$ cat src/rtl/control_sequencer.sv
// Hardwired control sequencer: fetch T0-T2, decode in T3, execute T4..BR6.
// Strobes are decoded from the state register; T3 also decodes the opcode.
module control_sequencer (
    input  logic        clk,
    input  logic        clr,
    input  logic [31:0] ir,
    input  logic        con_ff,
    input  logic        stop,
    output logic        PCout,
    output logic        Zlowout,
    output logic        MDRout,
    output logic        Cout,
    output logic        MARIn,
    output logic        PCIn,
    output logic        MDRIn,
    output logic        IRIn,
    output logic        YIn,
    output logic        ZIn,
    output logic        CONIn,
    output logic        IncPC,
    output logic        read,
    output logic        add,
    output logic        subtract,
    output logic        Gra,
    output logic        Grb,
    output logic        Grc,
    output logic        RIn,
    output logic        Rout,
    output logic        run,
    output logic        illegal_op
);

    typedef enum logic [3:0] {
        S_IDLE,
        S_T0,
        S_T1,
        S_T2,
        S_T3,
        S_T4,
        S_T5,
        S_BR6,
        S_HALT
    } state_t;

    typedef enum logic [2:0] {
        OP_ADD,
        OP_SUB,
        OP_ADDI,
        OP_JR,
        OP_BR,
        OP_NOP,
        OP_HALT,
        OP_ILL
    } op_t;

    localparam logic [4:0] OPC_ADD  = 5'b00011;
    localparam logic [4:0] OPC_SUB  = 5'b00100;
    localparam logic [4:0] OPC_ADDI = 5'b01100;
    localparam logic [4:0] OPC_JR   = 5'b10100;
    localparam logic [4:0] OPC_BR   = 5'b10011;
    localparam logic [4:0] OPC_NOP  = 5'b11010;
    localparam logic [4:0] OPC_HALT = 5'b11011;

    state_t state_q, state_d;
    op_t    op_q, op_d;
    op_t    op_dec;
    state_t eoi_state;

    logic [4:0] opcode;
    logic       unused_ir;

    assign opcode    = ir[31:27];
    assign unused_ir = ^ir[26:0];

    always_comb begin
        op_dec = OP_ILL;
        unique case (opcode)
            OPC_ADD:  op_dec = OP_ADD;
            OPC_SUB:  op_dec = OP_SUB;
            OPC_ADDI: op_dec = OP_ADDI;
            OPC_JR:   op_dec = OP_JR;
            OPC_BR:   op_dec = OP_BR;
            OPC_NOP:  op_dec = OP_NOP;
            OPC_HALT: op_dec = OP_HALT;
            default:  op_dec = OP_ILL;
        endcase
    end

    // stop is only looked at here, so it is ignored mid-instruction
    assign eoi_state = stop ? S_HALT : S_T0;

    // The opcode class is captured leaving T3 so T4..BR6 need no ir
    assign op_d = (state_q == S_T3) ? op_dec : op_q;

    always_ff @(posedge clk or negedge clr) begin
        if (!clr) begin
            state_q <= S_IDLE;
            op_q    <= OP_NOP;
        end else begin
            state_q <= state_d;
            op_q    <= op_d;
        end
    end

    always_comb begin
        state_d    = state_q;
        PCout      = 1'b0;
        Zlowout    = 1'b0;
        MDRout     = 1'b0;
        Cout       = 1'b0;
        MARIn      = 1'b0;
        PCIn       = 1'b0;
        MDRIn      = 1'b0;
        IRIn       = 1'b0;
        YIn        = 1'b0;
        ZIn        = 1'b0;
        CONIn      = 1'b0;
        IncPC      = 1'b0;
        read       = 1'b0;
        add        = 1'b0;
        subtract   = 1'b0;
        Gra        = 1'b0;
        Grb        = 1'b0;
        Grc        = 1'b0;
        RIn        = 1'b0;
        Rout       = 1'b0;
        run        = 1'b1;
        illegal_op = 1'b0;

        unique case (state_q)
            S_IDLE: begin
                state_d = S_T0;
            end
            S_T0: begin
                PCout   = 1'b1;
                MARIn   = 1'b1;
                IncPC   = 1'b1;
                ZIn     = 1'b1;
                state_d = S_T1;
            end
            S_T1: begin
                Zlowout = 1'b1;
                PCIn    = 1'b1;
                read    = 1'b1;
                MDRIn   = 1'b1;
                state_d = S_T2;
            end
            S_T2: begin
                MDRout  = 1'b1;
                IRIn    = 1'b1;
                state_d = S_T3;
            end
            S_T3: begin
                unique case (op_dec)
                    OP_ADD, OP_SUB, OP_ADDI: begin
                        Grb     = 1'b1;
                        Rout    = 1'b1;
                        YIn     = 1'b1;
                        state_d = S_T4;
                    end
                    OP_JR: begin
                        Gra     = 1'b1;
                        Rout    = 1'b1;
                        PCIn    = 1'b1;
                        state_d = eoi_state;
                    end
                    OP_BR: begin
                        Gra     = 1'b1;
                        Rout    = 1'b1;
                        CONIn   = 1'b1;
                        state_d = S_T4;
                    end
                    OP_HALT: begin
                        state_d = S_HALT;
                    end
                    OP_ILL: begin
                        illegal_op = 1'b1;
                        state_d    = eoi_state;
                    end
                    default: begin
                        state_d = eoi_state;
                    end
                endcase
            end
            S_T4: begin
                state_d = S_T5;
                unique case (op_q)
                    OP_ADD: begin
                        Grc  = 1'b1;
                        Rout = 1'b1;
                        add  = 1'b1;
                        ZIn  = 1'b1;
                    end
                    OP_SUB: begin
                        Grc      = 1'b1;
                        Rout     = 1'b1;
                        subtract = 1'b1;
                        ZIn      = 1'b1;
                    end
                    OP_ADDI: begin
                        Cout = 1'b1;
                        add  = 1'b1;
                        ZIn  = 1'b1;
                    end
                    OP_BR: begin
                        PCout = 1'b1;
                        YIn   = 1'b1;
                    end
                    default: begin
                        state_d = eoi_state;
                    end
                endcase
            end
            S_T5: begin
                state_d = eoi_state;
                unique case (op_q)
                    OP_ADD, OP_SUB, OP_ADDI: begin
                        Zlowout = 1'b1;
                        Gra     = 1'b1;
                        RIn     = 1'b1;
                    end
                    OP_BR: begin
                        Cout    = 1'b1;
                        add     = 1'b1;
                        ZIn     = 1'b1;
                        state_d = S_BR6;
                    end
                    default: begin
                        state_d = eoi_state;
                    end
                endcase
            end
            S_BR6: begin
                // Branch target is loaded only when the condition holds
                Zlowout = 1'b1;
                PCIn    = con_ff;
                state_d = eoi_state;
            end
            S_HALT: begin
                run     = 1'b0;
                state_d = S_HALT;
            end
            default: begin
                state_d = S_IDLE;
            end
        endcase
    end

endmodule

$ cat config.mk
export PLATFORM = ihp-sg13g2
export DESIGN_NAME = control_sequencer
export DESIGN_NICKNAME = d
export VERILOG_FILES = /design/src/rtl/control_sequencer.sv
export SDC_FILE = /design/constraint.sdc
export NUM_CORES = 1
export LEC_CHECK = 0
export BUFFER_PORTS_ARGS = -buffer_cell sg13g2_buf_2
export CAP_MARGIN = 15
export CORE_MARGIN = 20
export CORE_UTILIZATION = 35
export DETAILED_ROUTE_END_ITERATION = 12
export PLACE_DENSITY = 0.65
export REMOVE_ABC_BUFFERS = 1
export SLEW_MARGIN = 10
export SYNTH_ARGS = -nofsm -noshare
export SYNTH_HDL_FRONTEND = slang
export SYNTH_SLANG_ARGS = --single-unit
$ cat constraint.sdc
create_clock -name clk -period 2.95 [get_ports clk]
set_clock_uncertainty 0.05 [all_clocks]
set_input_delay 0.4425 -clock clk [delete_from_list [all_inputs] [get_ports clk]]
set_output_delay 0.4425 -clock clk [all_outputs]
set_load 0.02 [all_outputs]
==> results of run 1 <==
## per-layer routing
metal,vias to the layer above,track usage [%],share of wire [%]
Metal5,-,0,0
Metal4,0,0,1.7
Metal3,21,6.33,44
Metal2,418,11.8,55
Metal1,471,-,-
## critical path: cells and delay by family
family	cells	cell delay, ns
buffers and inverters	2	0.19
multiplexers	1	0.14
AO/OA/AOI/OAI	1	0.16
AND/OR/NAND/NOR	3	0.43
## synthesized netlist by cell type
cell type  count  share of area (%)
nand2b_2       1                1.0
nand3b_1       5                4.4
and4_1         1                1.0
nand2_1        8                4.0
o21ai_1       15                9.4
nor2_1        10                5.0
nor2b_1        6                3.8
a21o_1         3                2.6
buf_1          6                3.0
buf_8          3                4.9
nor3_1         7                4.4
a21oi_1        9                5.6
dfrbpq_1       7                 24
mux2_2         1                1.4
nand2b_1       9                5.6
a221oi_1       3                3.0
or2_1          2                1.3
and3_1         1               0.88
inv_1          4                1.5
or3_1          1               0.88
a22oi_1        2                1.5
mux2_1         2                2.5
nand3_1        4                2.5
nor3_2         1                1.1
and2_1         2                1.3
nor2b_2        2                1.8
buf_4          2                2.0
## metrics by stage
| step | hold slack (ns) | util, % | instances | setup WS, ns |
|---|---|---|---|---|
| global placement | 0.246 | 42.5 | 145 | 1.12 |
| global route | 0.292 | 43.4 | 149 | 1.04 |
| CTS | 0.272 | 43.4 | 149 | 1.11 |
| finish | 0.276 | 43.4 | 149 | 1.11 |
| floorplan | 0.273 | - | 106 | 1.33 |
| detailed placement | 0.262 | 42.5 | 145 | 1.11 |
## flip-flops by register name, summed over array words and instances (netlist names)
name / flops
op_q: 3
state_q: 4
## cells by family after synthesis
kind of cell	count (synthesis)	share of synthesized area [%]
AOI/OAI and AO/OA	32	22.2
buffers and inverters	15	11.4
DFF	7	23.7
muxes	3	3.88
and+or+nand+nor	60	38.8
## power by group through the flow
| stage | clock network, mW | registers [mW] | logic [mW] |
|---|---|---|---|
| floorplan | 0 | 0.236 | 0.212 |
| global placement | 0 | 0.220 | 0.348 |
| detailed placement | 0 | 0.222 | 0.357 |
| CTS | 0.0430 | 0.221 | 0.358 |
| global route | 0.0469 | 0.226 | 0.395 |
| finish | 0.0431 | 0.221 | 0.357 |
## area by class of cell
cell class / instances / area, um^2
clock buffer: 3 / 27.2
clock inverter: 1 / 5.44
fill: 250 / 2190
inverter: 4 / 21.8
multi-input combinational: 95 / 940
sequential: 7 / 343
timing repair buffer: 39 / 337
## path summary, 6_finish.rpt
check | from | end | slack, ns | cells past startpoint
setup reg to reg | state_q[1] | op_q[2] | 1.73 | 5
hold reg to reg | state_q[3] | state_q[1] | 0.28 | 1
min in group asynchronous | clr | state_q[1] | 0.48 | 1
max in group asynchronous | clr | op_q[0] | 2.34 | 1
hold / removal | state_q[3] | state_q[1] | 0.28 | 1
setup / recovery | ir[29] | YIn | 1.11 | 7
==> summary.txt, run 1 <==
Route
  – WL Metal2: 1840 um
  – Metal3 wire length: 1460 um
  – Drc violations: 0
  – DR WL Metal4: 57 um
  – DR vias/cell: 6.11
  – TritonRoute pass-1 iters: 4
  – Routed WL: 3360 um
  – Antenna-violating nets left: 0
  – Initial DRC count: 46
  – DR WL/cell: 22.6 um
  – Via Count: 910

Place
  – Post-DP HPWL: 2780 um
  – Post-DP Area: 1640 um^2
  – Gpl congestion: 0.552
  – IO Port Bufs: 30

Yosys
  – Cells after Synth: 117
  – Synthesis Warnings: 1
  – Distinct cells, synth: 27
  – Syn avg cell area: 12.4 um^2
  – Mapped cell area: 1450 um^2
  – Seq/Total Area, Yosys: 23.7%
  – Yosys reg bits: 7

Pwr
  – PnR Total Power: 621 uW
  – P per Cell Area: 371 nW/um^2
  – Combinational cell fraction of total power: 57.5%
  – Int Pwr: 354 uW
  – Lkg Pwr: 145 nW
  – Switch Pwr: 267 uW
  – Maximum vdd drop: 0.00196 V
  – Clock power share: 6.9%
  – Seq pwr share: 35.5%
  – Switching Share: 43.0%

Setup path
  – Critical path endpoint category: output port
  – CP max stage delay: 0.19 ns
  – Data required, critical path: 2.46 ns
  – Slowest cell on crit path: nand3b_1
  – Critical path launch point type: input port
  – Crit-path cells: buf_2 > nand3b_1 > or2_1 > a21o_1 > mux2_1 > nor3_2 > buf_2
  – CP most frequent cell: buf_2
  – Crit path max fanout: 5
  – CP arrival: 1.35 ns
  – Worst Setup Path Type: input port to output port

Floorplanning
  – Initial Utilization: 37.5%
  – Die W: 104 um
  – DIE AREA: 10900 um^2
  – Die Span Y: 104 um
  – # Taps: 0
  – CORE AREA: 3860 um^2
  – Row cnt: 16
  – Top-Level Pins: 58

Clock tree
  – Hold Buf Count CTS: 0
  – CTS Root Cell: buf_2
  – CTS buffer count: 3
  – Clock-pin slew on the worst setup and hold paths: 0.05 ns
  – H-Tree Depth: 1
  – Resized cells post-CTS: 0
  – CTS tree: built
  – Post-CTS Setup Inserts: 0
  – Clk sinks: 7
  – Worst-Skew Late Latency: 0.15 ns
  – CTS max path bufs: 2

Timing
  – Least-Margin Pin Slew: 0.206 ns
  – Min Clock Period, post-route: 1.84 ns
  – Final Hold Fails: 0
  – Final setup viols: 0
  – Slew margin rel.: 91.8%
  – Fin. max-slew vios: 0
  – Crit share post-route: 62.5%
  – Max-fanout violation count: 0
  – Maximum frequency from static timing analysis: 543 MHz
  – RSZ-0062 raised after global routing: no
  – Final setup TNS: 0 ns

Status
  – Outcome: complete, no violations

Layout
  – Share of cells above drive strength 1: 25.5%
  – Commonest non-fill, non-tap cells in the layout: 33 x buf_2, 15 x o21ai_1, 10 x nor2_1
  – # nets final: 186
  – Syn-to-layout area delta: 15.7%
  – Design area: 1670 um^2
  – Antenna diodes: 0
  – Commonest non-fill, non-tap cell in the layout: buf_2

GRT
  – Total track usage: 4.35%
  – Total grt overflow: 0
  – Vias in the first global route: 897
  – First-pass GRT wire length: 5370 um
  – Initial antenna violation count: 0
  – Largest net degree at the start of global routing: 9

Min path
  – Class of the worst hold path: register to register

Run
  – Max-cap violations: 0
(Power assumes the default switching activity.)
==> run 2: changes to the inputs <==
PLACE_DENSITY = 0.68   (was 0.65)
clock period = 1.5 ns   (was 2.95 ns; I/O delays follow)
==> run 2 against run 1 <==
Count of clock-buffer cells in the layout unchanged. Critical endpoint is now Gra. Global-route usage grew 0.37 points. Combinational power increased by 100%. Die area stayed put.
==> summary.txt, run 2 (synthesis gave the netlist of run 1 again) <==
Status
  – Outcome: complete, no violations

Layout
  – Final Non-Filler Cells: 151 (+1.3%)
  – Commonest non-fill, non-tap cells in the layout: 34 x buf_2, 15 x o21ai_1, 10 x buf_1
  – Max reg flops: 4 (unchanged)
  – Largest regs: state_q: 4 flops, op_q: 3 flops
  – Fill cells: 273 (+9.2%)
  – Fin util: 44.1% (+0.70 points)
  – Share of cells above drive strength 1: 27.2% (+1.6 points)
  – Design area: 1700 um^2 (+1.6%)
  – Syn-to-layout area delta: 17.5%
  – Commonest non-fill, non-tap cell in the layout: buf_2
  – Biggest register: state_q
  – Antenna diodes: 0 (unchanged)
  – # nets final: 188 (+1.1%)

Place
  – Post-DP HPWL: 2940 um (+5.7%)
  – DP Cell Count: 147 (+1.4%)
  – Pre-CTS setup slack: 0.123 ns (-0.987 ns)
  – IO Port Bufs: 30 (unchanged)
  – Gpl congestion: 0.552 (about the same)
  – Post-DP Area: 1660 um^2 (+0.88%)

Route
  – TritonRoute pass-1 iters: 4 (unchanged)
  – Via Count: 876 (-3.7%)
  – Initial DRC count: 48 (+4.3%)
  – Drc violations: 0 (unchanged)
  – Routed WL: 3510 um (+4.3%)
  – Antenna-violating nets left: 0 (unchanged)
  – DR WL/cell: 23.2 um (+2.9%)
  – DR vias/cell: 5.80 (-5.0%)

Pwr
  – P per Cell Area: 727 nW/um^2 (+96%)
  – PnR Total Power: 1.24 mW (+99%)
  – Lkg Pwr: 137 nW (-5.4%)
  – Maximum vdd drop: 0.00475 V (+140%)

Floorplanning
  – CORE AREA: 3860 um^2 (unchanged)
  – Top-Level Pins: 58 (unchanged)
  – Die W: 104 um (unchanged)
  – DIE AREA: 10900 um^2 (unchanged)
  – Row cnt: 16 (unchanged)
  – Initial Utilization: 37.5% (unchanged)
  – # Taps: 0 (unchanged)
  – Die Span Y: 104 um (unchanged)

Timing
  – Crit share post-route: 92.3%
  – Final setup viols: 0 (unchanged)
  – Slew margin rel.: 91.3% (-0.48 points)
  – Final setup TNS: 0 ns (unchanged)
  – RSZ-0062 raised after global routing: no
  – Max-fanout violation count: 0 (unchanged)
  – Maximum frequency from static timing analysis: 722 MHz
  – Hold WS: 0.270 ns (-0.00599 ns)
  – Fin. max-slew vios: 0 (unchanged)
  – Min Clock Period, post-route: 1.38 ns
  – Least-Margin Pin Slew: 0.218 ns (+0.0119 ns)
  – Final setup margin: 0.116 ns (-0.992 ns)
  – Final Hold Fails: 0 (unchanged)

Setup path
  – FF-to-FF setup slack: 0.37 ns (-1.36 ns)
  – Worst R2R End: state_q[0]
  – Worst setup endpoint: Gra
  – Reg2reg start: op_q[2]
  – Critical path launch point type: register
  – CP arrival: 1.11 ns (-0.24 ns)
  – Worst Setup Path Type: register to output port
  – Critical path launch point: state_q[1]
  – Crit path max fanout: 5 (unchanged)
  – Data required, critical path: 1.22 ns (-1.24 ns)
  – Number of cells on the worst reg-to-reg path: 6 (+1)
  – Critical path endpoint category: output port

Clock tree
  – Worst-Skew Late Latency: 0.15 ns (about the same)
  – CTS buffer count: 3 (unchanged)
  – Clock-pin slew on the worst setup and hold paths: 0.05 ns (about the same)
  – Clk sinks: 7 (unchanged)
  – CTS tree: built
  – CTS Root Cell: buf_2
  – Resized cells post-CTS: 0 (unchanged)
  – CTS max path bufs: 2 (unchanged)
  – Hold Buf Count CTS: 0 (unchanged)
  – Post-CTS Setup Inserts: 0 (unchanged)
  – H-Tree Depth: 1 (unchanged)

GRT
  – Total grt overflow: 0 (unchanged)
  – Vias in the first global route: 935 (+4.2%)
  – First-pass GRT wire length: 5820 um (+8.3%)
  – Total track usage: 4.72% (+0.37 points)
  – Initial antenna violation count: 0 (unchanged)
  – Largest net degree at the start of global routing: 9 (unchanged)

Min path
  – Class of the worst hold path: input port to async pin

Run
  – Max-cap violations: 0 (unchanged)
run 2: cell count changes in the layout (fill, tap and decap cells not counted), sizes merged:
cell	change
buf	+2
run 2: power breakdown:
part	internal, mW	switching, mW
Sequential	0.371	0.0691
Combinational	0.292	0.423
Clock	0.0414	0.0412
run 2: per-layer routing:
layer,global-route usage [%],wire [um],share of wire [%],vias to the layer above
Metal3,7.00,1530,44,14
Metal5,0,0,0,-
Metal4,0,65,1.9,0
Metal1,-,-,-,477
Metal2,12.6,1910,54,385
run 2: worst max-delay path, cell delays in order (launching register included):
cell and delay, ns:
dfrbpq_1 0.22, nor2_1 0.18, and2_1 0.16, nand3b_1 0.15, nor2_1 0.08, or2_1 0.08, buf_2 0.09
run 2: worst min path at each step:
stage                     from          to  slack (ns)  cells after the start
floorplan                  clr     op_q[0]        0.27                      0
global placement    state_q[3]  state_q[1]        0.27                      1
detailed placement  state_q[3]  state_q[1]        0.27                      1
CTS                        clr  state_q[1]        0.27                      1
global route               clr  state_q[1]        0.26                      1
finish                     clr  state_q[1]        0.27                      1
run 2: cell type report:
type                            count  area, um^2  area share [%]
Timing Repair Buffer               41         354            20.8
Clock buffer                        3        27.2            1.60
Multi-Input combinational cell     95         951            55.9
Clock inverter                      1        5.44           0.320
Inverter                            4        21.8            1.28
Sequential cell                     7         343            20.1
==> run 3: changes to the inputs <==
BUFFER_PORTS_ARGS = -buffer_cell sg13g2_buf_4   (was -buffer_cell sg13g2_buf_2)
==> run 3 against run 2 <==
Flip-flop and latch count unchanged. Core utilization up 4.2 points. Sequential share of layout area down 1.7 points. Non-clock buffer count unchanged. Setup slack worse by 0.018 ns. First-iteration DRC count down 42%. Total power up 5.6%. Via count up 5.6%. Cell area up 9.5%. Global-route usage down 0.32 points. Combinational power up 8.3%. Clock power up 5.8%. Critical endpoint is now subtract. Largest cell class unchanged.
==> summary.txt, run 3 (synthesis gave the netlist of run 1 again) <==
Route
  – DR vias/cell: 6.13 (+5.6%)
  – Via Count: 925 (+5.6%)
  – Initial DRC count: 28 (-42%)
  – TritonRoute pass-1 iters: 4 (unchanged)
  – Routed WL: 3380 um (-3.6%)
  – Drc violations: 0 (unchanged)
  – DR WL/cell: 22.4 um (-3.6%)
  – Antenna-violating nets left: 0 (unchanged)

Clock tree
  – Worst-Skew Late Latency: 0.16 ns (about the same)
  – CTS tree: built
  – CTS Root Cell: buf_2
  – CTS max path bufs: 2 (unchanged)
  – CTS buffer count: 3 (unchanged)
  – Post-CTS Setup Inserts: 0 (unchanged)
  – Resized cells post-CTS: 0 (unchanged)
  – Clock-pin slew on the worst setup and hold paths: 0.05 ns (about the same)
  – H-Tree Depth: 1 (unchanged)
  – Clk sinks: 7 (unchanged)
  – Hold Buf Count CTS: 0 (unchanged)

Pwr
  – Lkg Pwr: 136 nW (-0.68%)
  – P per Cell Area: 701 nW/um^2 (-3.5%)
  – Maximum vdd drop: 0.00380 V (-20%)

Timing
  – Final setup viols: 0 (unchanged)
  – Final setup TNS: 0 ns (unchanged)
  – Min Clock Period, post-route: 1.40 ns (+0.0182 ns)
  – Fin. max-slew vios: 0 (unchanged)
  – Maximum frequency from static timing analysis: 713 MHz (-1.3%)
  – Final Hold Fails: 0 (unchanged)
  – Slew margin rel.: 91.4% (+0.11 points)
  – Hold WS: 0.228 ns (-0.0420 ns)
  – Final setup margin: 0.0974 ns (-0.0182 ns)
  – RSZ-0062 raised after global routing: no
  – Least-Margin Pin Slew: 0.215 ns (-0.00269 ns)
  – Crit share post-route: 93.5% (+1.2 points)
  – Max-fanout violation count: 0 (unchanged)

GRT
  – Initial antenna violation count: 0 (unchanged)
  – Vias in the first global route: 913 (-2.4%)
  – First-pass GRT wire length: 5440 um (-6.5%)
  – Total grt overflow: 0 (unchanged)
  – Largest net degree at the start of global routing: 9 (unchanged)
  – Total track usage: 4.40% (-0.32 points)

Place
  – IO Port Bufs: 30 (unchanged)
  – Gpl congestion: 0.543 (-1.7%)
  – DP Cell Count: 147 (unchanged)
  – Pre-CTS setup slack: 0.125 ns (+0.00150 ns)
  – Post-DP HPWL: 2810 um (-4.5%)

Layout
  – Share of cells above drive strength 1: 26.5% (-0.66 points)
  – Max reg flops: 4 (unchanged)
  – Final Non-Filler Cells: 151 (unchanged)
  – Commonest non-fill, non-tap cells in the layout: 30 x buf_4, 15 x o21ai_1, 11 x buf_1
  – Syn-to-layout area delta: 28.7%
  – Biggest register: state_q
  – Largest regs: state_q: 4 flops, op_q: 3 flops
  – Antenna diodes: 0 (unchanged)
  – Commonest non-fill, non-tap cell in the layout: buf_4
  – Fin util: 48.3% (+4.2 points)
  – # nets final: 188 (unchanged)

Run
  – Max-cap violations: 0 (unchanged)

Setup path
  – Critical path endpoint category: output port
  – FF-to-FF setup slack: 0.41 ns (+0.04 ns)
  – Crit path max fanout: 7 (+2)
  – Worst R2R End: state_q[0]
  – Reg2reg start: op_q[2]
  – CP arrival: 1.13 ns (+0.02 ns)
  – Number of cells on the worst reg-to-reg path: 6 (unchanged)
  – Critical path launch point type: register
  – Worst Setup Path Type: register to output port
  – Data required, critical path: 1.22 ns (about the same)

Min path
  – Class of the worst hold path: input port to async pin

Floorplanning
  – Initial Utilization: 37.5% (unchanged)
  – DIE AREA: 10900 um^2 (unchanged)
  – Die W: 104 um (unchanged)
  – # Taps: 0 (unchanged)
  – Die Span Y: 104 um (unchanged)
  – CORE AREA: 3860 um^2 (unchanged)
  – Top-Level Pins: 58 (unchanged)
  – Row cnt: 16 (unchanged)

Status
  – Outcome: complete, no violations
[run 3: stage by stage]
| stage | total power, mW | instance area (um^2) |
|---|---|---|
| after CTS | 1.30 | 1850 |
| after floorplan | 0.881 | 1300 |
| after global placement | 1.21 | 1820 |
| after global routing | 1.40 | 1860 |
| final | 1.31 | 1860 |
| after detailed placement | 1.22 | 1820 |
[run 3: worst max-delay path: stages (launching register included)]
cell and delay (ns):
dfrbpq_1 0.26, nor2b_2 0.20, nand2_1 0.12, nor3_2 0.14
nor2b_1 0.14, buf_4 0.11
[run 3: how the worst max path moves through the flow]
stage,startpoint,endpoint,slack [ns],depth (start not counted)
finish,state_q[0],subtract,0.1,5
global route,state_q[0],PCIn,0.004,6
CTS,state_q[0],subtract,0.04,5
detailed placement,ir[28],YIn,0.12,7
global placement,ir[28],YIn,0.15,7
floorplan,state_q[0],subtract,0.11,4
[run 3: layout make-up]
type	instances	area, um^2
Multi-Input combinational cell	95	951
Clock inverter	1	5.44
Sequential cell	7	343
Timing Repair Buffer	41	515
Clock buffer	3	27.2
Fill cell	242	2000
Inverter	4	21.8
[run 3: where the power goes]
part / switching (mW) / internal [mW] / total (mW)
clock network: 0.0458 / 0.0415 / 0.0875
logic: 0.416 / 0.358 / 0.774
registers: 0.0748 / 0.371 / 0.445
[run 3: layer usage]
| metal | track usage, % | routed length (um) |
|---|---|---|
| Metal2 | 11.0 | 1730 |
| Metal3 | 7.10 | 1590 |
| Metal4 | 0 | 61 |
| Metal5 | 0 | 0 |
